`src/rtl/stage5_lane_dispatch_pkg.sv`:
```
// Shared definitions for the stage-5 three-lane dispatcher: lane count, idle code,
// recognised mux-control codes, lane state encoding and pointer helpers.
package stage5_lane_dispatch_pkg;

  localparam int LANES         = 3;
  localparam int DEF_MSG_W     = 64;
  localparam int DEF_CTRL_W    = 4;
  localparam int DEF_IDLE_CODE = 0;

  // Mux-control codes understood by the stage-5 extractors; IDLE_CODE is deliberately not listed.
  localparam int MUX_CODE_A = 1;
  localparam int MUX_CODE_B = 2;
  localparam int MUX_CODE_C = 3;
  localparam int MUX_CODE_D = 4;

  typedef enum logic {
    LANE_FREE = 1'b0,
    LANE_BUSY = 1'b1
  } lane_state_e;

  function automatic logic is_valid_code(input logic [31:0] code);
    return (code == 32'(MUX_CODE_A)) || (code == 32'(MUX_CODE_B)) ||
           (code == 32'(MUX_CODE_C)) || (code == 32'(MUX_CODE_D));
  endfunction

  // Lane index successor modulo three; an out-of-range index wraps to lane 0.
  function automatic logic [1:0] next_lane(input logic [1:0] lane);
    return (lane >= 2'd2) ? 2'd0 : lane + 2'd1;
  endfunction

endpackage

```
`src/rtl/stage5_rr_pick3.sv`:
```
// Combinational three-way round-robin picker: one-hot grant of the first set mask bit
// at or after the pointer, plus the pointer value that follows that grant.
module stage5_rr_pick3
  import stage5_lane_dispatch_pkg::*;
(
  input  logic [LANES-1:0] i_mask,
  input  logic [1:0]       i_ptr,
  output logic [LANES-1:0] o_grant,
  output logic             o_any,
  output logic [1:0]       o_next_ptr
);

  logic [1:0] w_cand;

  always_comb begin
    o_grant    = '0;
    o_any      = 1'b0;
    w_cand     = (i_ptr > 2'd2) ? 2'd0 : i_ptr;
    o_next_ptr = w_cand;
    for (int k = 0; k < LANES; k++) begin
      if (!o_any && i_mask[w_cand]) begin
        o_grant[w_cand] = 1'b1;
        o_any           = 1'b1;
        o_next_ptr      = next_lane(w_cand);
      end
      w_cand = next_lane(w_cand);
    end
  end

endmodule

```
`src/rtl/stage5_lane_dispatch.sv`:
```
// Stage-5 lane dispatcher: accepts stage-4 messages and parks each in one of three lanes
// until the sink releases it. Optional unknown-type dropping under DISPATCH_TYPE_FILTER_EN.
module stage5_lane_dispatch
  import stage5_lane_dispatch_pkg::*;
#(
  parameter int                MSG_W     = DEF_MSG_W,
  parameter int                CTRL_W    = DEF_CTRL_W,
  parameter logic [CTRL_W-1:0] IDLE_CODE = CTRL_W'(DEF_IDLE_CODE)
) (
  input  logic              clk,
  input  logic              rst_n,
  input  logic              in_valid,
  output logic              in_ready,
  input  logic [MSG_W-1:0]  in_message,
  input  logic [CTRL_W-1:0] in_type,
  input  logic [2:0]        lane_done,
  output logic              message_en,
  output logic [2:0]        lane_valid,
  output logic [MSG_W-1:0]  message_1,
  output logic [MSG_W-1:0]  message_2,
  output logic [MSG_W-1:0]  message_3,
  output logic [CTRL_W-1:0] message_mux_control_m1,
  output logic [CTRL_W-1:0] message_mux_control_m2,
  output logic [CTRL_W-1:0] message_mux_control_m3,
  output logic [15:0]       drop_count
);

  logic [LANES-1:0] w_busy;
  logic [LANES-1:0] w_next_busy;
  logic [LANES-1:0] w_grantable;
  logic [LANES-1:0] w_pick_grant;
  logic [LANES-1:0] w_grant;
  logic             w_pick_any;
  logic [1:0]       w_next_ptr;
  logic [1:0]       r_ptr;
  logic             r_msg_en;
  logic             w_unknown;
  logic             w_dispatch;

`ifdef DISPATCH_TYPE_FILTER_EN
  assign w_unknown = !is_valid_code(32'(in_type));
`else
  assign w_unknown = 1'b0;
`endif

  // A lane being released this cycle can take the incoming message on the same edge.
  assign w_grantable = ~w_busy | (w_busy & lane_done);
  assign in_ready    = (|w_grantable) | w_unknown;
  assign w_dispatch  = in_valid && in_ready && !w_unknown;
  assign w_grant     = w_pick_grant & {LANES{w_dispatch}};

  stage5_rr_pick3 u_pick (
    .i_mask     (w_grantable),
    .i_ptr      (r_ptr),
    .o_grant    (w_pick_grant),
    .o_any      (w_pick_any),
    .o_next_ptr (w_next_ptr)
  );

  generate
    for (genvar gi = 0; gi < LANES; gi++) begin : g_lane
      lane_state_e       r_state;
      lane_state_e       w_state_next;
      logic [MSG_W-1:0]  r_msg;
      logic [CTRL_W-1:0] r_ctrl;

      assign w_busy[gi]      = (r_state == LANE_BUSY);
      assign w_next_busy[gi] = (w_state_next == LANE_BUSY);

      always_comb begin
        w_state_next = r_state;
        if (w_grant[gi]) begin
          w_state_next = LANE_BUSY;
        end else if (w_busy[gi] && lane_done[gi]) begin
          w_state_next = LANE_FREE;
        end
      end

      always_ff @(posedge clk or negedge rst_n) begin
        if (!rst_n) begin
          r_state <= LANE_FREE;
          r_msg   <= '0;
          r_ctrl  <= IDLE_CODE;
        end else begin
          r_state <= w_state_next;
          if (w_grant[gi]) begin
            r_msg  <= in_message;
            r_ctrl <= in_type;
          end else if (w_busy[gi] && lane_done[gi]) begin
            r_ctrl <= IDLE_CODE;
          end
        end
      end
    end
  endgenerate

  always_ff @(posedge clk or negedge rst_n) begin
    if (!rst_n) begin
      r_ptr    <= 2'd0;
      r_msg_en <= 1'b0;
    end else begin
      r_msg_en <= |w_next_busy;
      if (w_dispatch && w_pick_any) begin
        r_ptr <= w_next_ptr;
      end
    end
  end

`ifdef DISPATCH_TYPE_FILTER_EN
  logic [15:0] r_drop_count;

  always_ff @(posedge clk or negedge rst_n) begin
    if (!rst_n) begin
      r_drop_count <= 16'd0;
    end else if (in_valid && w_unknown && (r_drop_count != 16'hFFFF)) begin
      r_drop_count <= r_drop_count + 16'd1;
    end
  end

  assign drop_count = r_drop_count;
`else
  assign drop_count = 16'd0;
`endif

  assign lane_valid             = w_busy;
  assign message_en             = r_msg_en;
  assign message_1              = g_lane[0].r_msg;
  assign message_2              = g_lane[1].r_msg;
  assign message_3              = g_lane[2].r_msg;
  assign message_mux_control_m1 = g_lane[0].r_ctrl;
  assign message_mux_control_m2 = g_lane[1].r_ctrl;
  assign message_mux_control_m3 = g_lane[2].r_ctrl;

endmodule

```
`config.mk`:
```
export PLATFORM = ihp-sg13g2
export DESIGN_NAME = stage5_lane_dispatch
export DESIGN_NICKNAME = d
export VERILOG_FILES = /design/src/rtl/stage5_lane_dispatch_pkg.sv /design/src/rtl/stage5_rr_pick3.sv /design/src/rtl/stage5_lane_dispatch.sv
export SDC_FILE = /design/constraint.sdc
export NUM_CORES = 1
export LEC_CHECK = 0
export ABC_AREA = 1
export BUFFER_PORTS_ARGS = -buffer_cell sg13g2_buf_2
export CORE_ASPECT_RATIO = 0.8
export CORE_MARGIN = 17
export CORE_UTILIZATION = 48
export CTS_CLUSTER_SIZE = 5
export DETAILED_ROUTE_END_ITERATION = 8
export PLACE_DENSITY_LB_ADDON = 0.12
export SETUP_SLACK_MARGIN = 0.02
export SLEW_MARGIN = 20
export SYNTH_ARGS = -nofsm -noshare
export SYNTH_HDL_FRONTEND = slang
export SYNTH_SLANG_ARGS = --single-unit
```
`constraint.sdc`:
```
create_clock -name clk -period 1.9 [get_ports clk]
set_input_delay 0.19 -clock clk [delete_from_list [all_inputs] [get_ports clk]]
set_output_delay 0.19 -clock clk [all_outputs]
set_load 0.01 [all_outputs]
```
==> flow_metrics.py, run 1 <==
metrics = {
    "outcome": {
        "status": "finished, final reports clean",
    },
    "global_route": {
        "grt-ovfl-total": 0,
        "grt_pass1_vias": 7305,
        "grt_max_degree": 9,
        "antenna_found_initial": 0,
        "grt_use_total": 0.0957,
        "grt_pass1_wl_um": 51800,
    },
    "floorplanning": {
        "die_w_um": 237,
        "io_pins": 299,
        "dieArea_sq_um": 46400,
        "initial_core_util": 0.491,
        "die_h_um": 196,
        "tapCellCount": 0,
        "core_area_sq_um": 32100,
        "std_cell_rows": 42,
    },
    "detailed_routing": {
        "wirelength_metal2_um": 17200,
        "drc_errors": 0,
        "dr_wl_metal4_um": 360,
        "routed-wl-metal3_um": 17200,
        "vias_per_cell": 5.50,
        "drt_iter0_drc": 331,
        "wire_per_inst_um": 28.1,
        "ant_nets": 0,
        "firstDrtPassIters": 5,
        "routed_wl_um": 34800,
        "vias": 6815,
    },
    "power": {
        "power_density_nw_per_um2": 958,
        "peakVddDrop_mv": 15.0,
        "power.leakage_uw": 0.888,
    },
    "cts": {
        "clk_pin_slew_ps": 20,
        "postCtsSetupRepairBufs": 0,
        "holdBufCountCts": 0,
        "cts_max_path_buffers": 3,
        "cts_max_level": 3,
        "cts_root_buf": "buf_8",
        "post_cts_resized": 0,
        "cts.sinks": 210,
        "cts_tree": "done",
        "clk_latency_ps": 310,
        "cts_buffers": 51,
    },
    "sta": {
        "tightestPinTransition_ps": 242,
        "drv_fanout": 0,
        "worst_clock_skew_ps": 8.30,
        "finalCritPeriodShare": 0.814,
        "final_max_slew_viol_count": 0,
        "rsz0062_at_grt": "false",
        "clock.fmax_ghz": 0.647,
        "fin_tns_setup_ps": 0,
        "period_needed_ps": 1550,
        "hold_viol_final": 0,
        "maxSlewHeadroom": 0.903,
        "setup_viol": 0,
    },
    "critical_path": {
        "start_kind": "register",
        "arrival_ps": 1720,
        "crit_chain": "xor2_1 > nor2_1 > nor2_2 > nand2_1 > nand2b_1 > nand2_2 > nand2_2 > buf_1 > buf_1 > nand2_1 > o21ai_1",
        "worstPathRequired_ps": 2070,
        "cp_num_buf_inv": 2,
        "crit_fanout": 8,
        "crit_type": "register to register",
        "slowest_stage": "dfrbpq_1",
        "path_delay_family": "simple AND/OR/NAND/NOR gates",
        "crit_path_end_kind": "register",
        "critPathMaxStageDelay_ps": 240,
    },
    "synth": {
        "yosysUniqueCellTypes": 22,
        "synth_cells": 833,
        "synth_warnings": 1,
        "syn_avg_cell_area_sq_um": 18.9,
        "yosys.area.top_type": "dfrbpq_1",
        "synth-seq-area-share": 0.653,
        "netlist_top_cells_count": "nand2_1 (227), dfrbpq_1 (210), o21ai_1 (195), inv_1 (75), buf_8 (25)",
        "synth_area_sq_um": 15800,
        "yosysMostFrequentCell": "nand2_1",
        "ys_top_cells_by_area": "dfrbpq_1 (65%), o21ai_1 (11%), nand2_1 (10%)",
        "yosys_most_used_dff": "dfrbpq_1",
        "ys_seq_elements": 210,
        "synth_top_area_frac": 0.653,
    },
    "placed_design": {
        "placed_area_sq_um": 18300,
        "gp_congestion": 0.600,
        "placement.io_buffers": 282,
        "dp_hpwl_um": 27700,
    },
    "layout": {
        "insertedDiodeCount": 0,
        "area_growth_pct": 31.4,
        "fin_util": 0.645,
        "nets": 1310,
        "drive_above_1_share": 0.310,
        "fillCellCount": 1547,
        "design_area_sq_um": 20700,
    },
    "hold_path": {
        "timing.hold.worst.class": "primary input to register",
    },
    "job": {
        "max_cap_viol_count": 0,
    },
}
sequential cells by signal, summed over array words and instances (netlist names):
name,flops
message_3,64
message_mux_control_m2,4
message_mux_control_m3,4
message_1,64
message_2,64
message_en,1
g_lane.r_state,3
message_mux_control_m1,4
r_ptr,2
metrics by stage:
stage	worst slack (ps)	power, uW	hold WS [ps]	std cells
floorplan	747	12300	287	848
global placement	345	14300	277	1183
detailed placement	329	14400	280	1183
CTS	324	20000	56.8	1240
global route	170	20700	50.6	1240
finish	354	19800	74.5	1240
power by group:
part           internal (uW)  switching, uW
logic                   1990           2660
clock network           3990           1550
registers               8870            784
total                  14800           5000
placed cells by master, fill, tap and decap left out:
cell type  instances
nor2b_1            1
inv_1             75
buf_16            48
buf_4              2
xor2_1             1
nor2b_2            1
tielo             16
buf_2            297
a21oi_1            3
inv_2              1
inv_4              1
nor2_1            13
nand2b_1           1
buf_1             97
o21ai_1          195
dfrbpq_1         210
and2_1             1
nand2_2           16
nand3_1           16
nand2_1          227
nor2_2             5
buf_8             13
final timing paths:
kind,endpoint,cells past startpoint,slack (ps),from
worst max-delay path,message_1[27],11,350,r_ptr[1]
worst min-delay path,message_mux_control_m2[3],3,70,in_type[3]
worst max register to register,message_1[27],11,350,r_ptr[1]
worst min register to register,message_2[5],2,280,message_2[5]
max in group asynchronous,message_3[11],4,1080,rst_n
min in group asynchronous,message_3[43],2,250,rst_n
routing by layer:
layer | share of wire | track usage
Metal3 | 0.49 | 0.174
Metal5 | 0.00026 | 0
Metal4 | 0.010 | 0
Metal2 | 0.50 | 0.211
worst min-delay path: cells and delay by family:
kind                   cells  cell delay [ps]
buffers and inverters      1               80
AND/OR/NAND/NOR            2               80
cell type report:
cell class / instances / area, sq um / area share
sequential: 210 / 10300 / 0.497
inverter: 77 / 426 / 0.0206
clock buffer: 57 / 2390 / 0.115
timing repair buffer: 400 / 3520 / 0.170
tie: 16 / 116 / 0.00561
multi-input combinational: 480 / 3970 / 0.192
cells by family (layout without fill, tap and decap cells):
family                    Yosys count  in the layout  share of synthesized area
other                               1             16                   0.000461
AOI/OAI and AO/OA                 198            198                      0.114
DFF                               210            210                      0.653
buffers and inverters             142            534                     0.0950
xor gates and xnor gates            1              1                   0.000921
and+or+nand+nor                   281            281                      0.137
Power figures use the tool's default switching activity.
==> run 2, diff against run 1 <==
--- a/config.mk
+++ b/config.mk
@@ -9,7 +9,7 @@
 export BUFFER_PORTS_ARGS = -buffer_cell sg13g2_buf_2
 export CORE_ASPECT_RATIO = 0.8
 export CORE_MARGIN = 17
-export CORE_UTILIZATION = 48
+export CORE_UTILIZATION = 46
 export CTS_CLUSTER_SIZE = 5
 export DETAILED_ROUTE_END_ITERATION = 8
 export PLACE_DENSITY_LB_ADDON = 0.12
==> constraint.sdc (replaced) <==
create_clock -name clk -period 1.4 [get_ports clk]
set_input_delay 0.14 -clock clk [delete_from_list [all_inputs] [get_ports clk]]
set_output_delay 0.14 -clock clk [all_outputs]
set_load 0.01 [all_outputs]
==> flow_metrics.py, run 2 (synthesis results as in run 1) <==
metrics = {
    "outcome": {
        "status": "finished, final reports clean",
    },
    "layout": {
        "stdcell_count": 1262,
        "multi_input_area_sq_um": 4000,
        "nets": 1332,
        "insertedDiodeCount": 0,
        "fillCellCount": 1606,
        "regArea_sq_um": 10300,
        "most-common-layout-cells": "buf_2 (312), nand2_1 (221), dfrbpq_1 (205), o21ai_1 (195), inv_1 (73)",
        "final_common_cell": "buf_2",
        "drive_above_1_share": 0.367,
        "area_growth_pct": 39.3,
    },
    "placed_design": {
        "placement.io_buffers": 282,
        "dp.cells": 1192,
        "gp_congestion": 0.587,
        "dp_hpwl_um": 28100,
    },
    "floorplanning": {
        "dieArea_sq_um": 48100,
        "tapCellCount": 0,
        "core_area_sq_um": 33500,
        "initial_core_util": 0.470,
        "io_pins": 299,
        "std_cell_rows": 43,
        "die_h_um": 200,
        "die_w_um": 241,
    },
    "cts": {
        "cts_max_path_buffers": 3,
        "clk_latency_ps": 310,
        "clk_pin_slew_ps": 20,
        "cts_root_buf": "buf_8",
        "cts.sinks": 210,
        "cts_buffers": 51,
        "cts_max_level": 3,
        "cts_tree": "done",
    },
    "detailed_routing": {
        "drc_errors": 0,
        "routed_wl_um": 35900,
        "drt_iter0_drc": 285,
        "firstDrtPassIters": 4,
        "vias_per_cell": 5.49,
        "wire_per_inst_um": 28.4,
        "ant_nets": 0,
        "vias": 6930,
    },
    "hold_path": {
        "timing.hold.worst.class": "primary input to register",
    },
    "sta": {
        "fin_tns_setup_ps": 0,
        "period_needed_ps": 1340,
        "clock.fmax_ghz": 0.744,
        "hold_viol_final": 0,
        "final_max_slew_viol_count": 0,
        "setup_viol": 0,
        "drv_fanout": 0,
        "maxSlewHeadroom": 0.903,
        "worst_clock_skew_ps": 10.2,
        "tightestPinTransition_ps": 244,
        "rsz0062_at_grt": "true",
        "finalCritPeriodShare": 0.960,
    },
    "critical_path": {
        "crit_type": "register to register",
        "arrival_ps": 1520,
        "crit_path_end_kind": "register",
        "crit_chain": "nor2b_2 > buf_1 > nor2_2 > nor2_2 > nand3_1 > nand2_2 > nand2_2 > buf_8 > buf_16 > buf_8 > o21ai_1",
        "critPathMaxStageDelay_ps": 190,
        "start_kind": "register",
        "crit_fanout": 8,
        "slowest_stage": "dfrbpq_2",
        "worstPathRequired_ps": 1570,
    },
    "job": {
        "max_cap_viol_count": 0,
    },
    "global_route": {
        "grt_use_total": 0.0942,
        "busiest_layer": "Metal2",
        "grt_pass1_vias": 7280,
        "grtUsagemetal2": 0.213,
        "antenna_found_initial": 0,
        "use_metal4": 0.000739,
        "grt_pass1_wl_um": 52100,
        "grt-ovfl-total": 0,
        "grt_use_metal3": 0.167,
        "grt_max_degree": 9,
    },
    "power": {
        "peakVddDrop_mv": 21.2,
        "power.leakage_uw": 0.929,
        "power_density_nw_per_um2": 1310,
    },
}
[run 2: cell types whose count changed in the layout (fill, tap and decap cells not counted), sizes merged]
cell	before	now
buf	457	477
dlygate4sd3	0	2
[run 2: area by class of cell]
cell class / instances / area share
Inverter: 77 / 0.0196
Tie cell: 16 / 0.00529
Sequential cell: 210 / 0.469
Clock buffer: 57 / 0.109
Multi-Input combinational cell: 480 / 0.182
Timing Repair Buffer: 422 / 0.215
[run 2: final timing paths]
check	from	to	slack [ps]	cells past startpoint
hold / removal	in_type[2]	message_mux_control_m2[2]	30	3
setup / recovery	g_lane[0].r_state	message_1[49]	60	11
min in group asynchronous	rst_n	message_mux_control_m1[3]	110	2
max in group asynchronous	rst_n	message_1[34]	690	5
setup reg to reg	g_lane[0].r_state	message_1[49]	60	11
hold reg to reg	message_1[37]	message_1[37]	290	2
[run 2: report_power, final]
| group | internal, uW | switching [uW] |
|---|---|---|
| clock | 5410 | 2110 |
| sequential | 12100 | 1050 |
| combinational | 4100 | 3940 |
| total | 21600 | 7100 |
[run 2: metrics by stage]
| step | cell area (sq um) | total power [uW] | worst slack [ps] | util | hold WS, ps |
|---|---|---|---|---|---|
| after floorplan | 15900 | 16700 | 247 | - | 237 |
| after global placement | 18600 | 19700 | 32.8 | 0.555 | 277 |
| after detailed placement | 18600 | 19800 | -7.34 | 0.555 | 280 |
| after CTS | 21000 | 27400 | 15.4 | 0.627 | 5.75 |
| after global routing | 22000 | 29900 | -28.6 | 0.654 | 8.94 |
| final | 22000 | 28700 | 55.4 | 0.654 | 30.4 |
[run 2: what timing repair did]
| item | CTS | global route |
|---|---|---|
| setup buffers | 0 | 11 |
| hold buffers | 1 | 1 |
| setup endpoints to repair | 12 | 190 |
| pin swaps | 1 | 17 |
| gates resized for setup | 2 | 104 |
| hold endpoints to repair | 1 | 1 |
[run 2: worst max-delay path, delay by kind of cell, from the launching register on]
family,cells,cell delay [ps]
buf+inv,4,400
flops,1,190
compound gates,1,90
simple gates,6,540
[run 2: layer usage]
| metal | wire [um] | share of wire | vias up |
|---|---|---|---|
| Metal5 | 0 | 0 | - |
| Metal4 | 221 | 0.0062 | 0 |
| Metal3 | 17000 | 0.48 | 40 |
| Metal2 | 18600 | 0.52 | 3226 |
| Metal1 | - | - | 3664 |
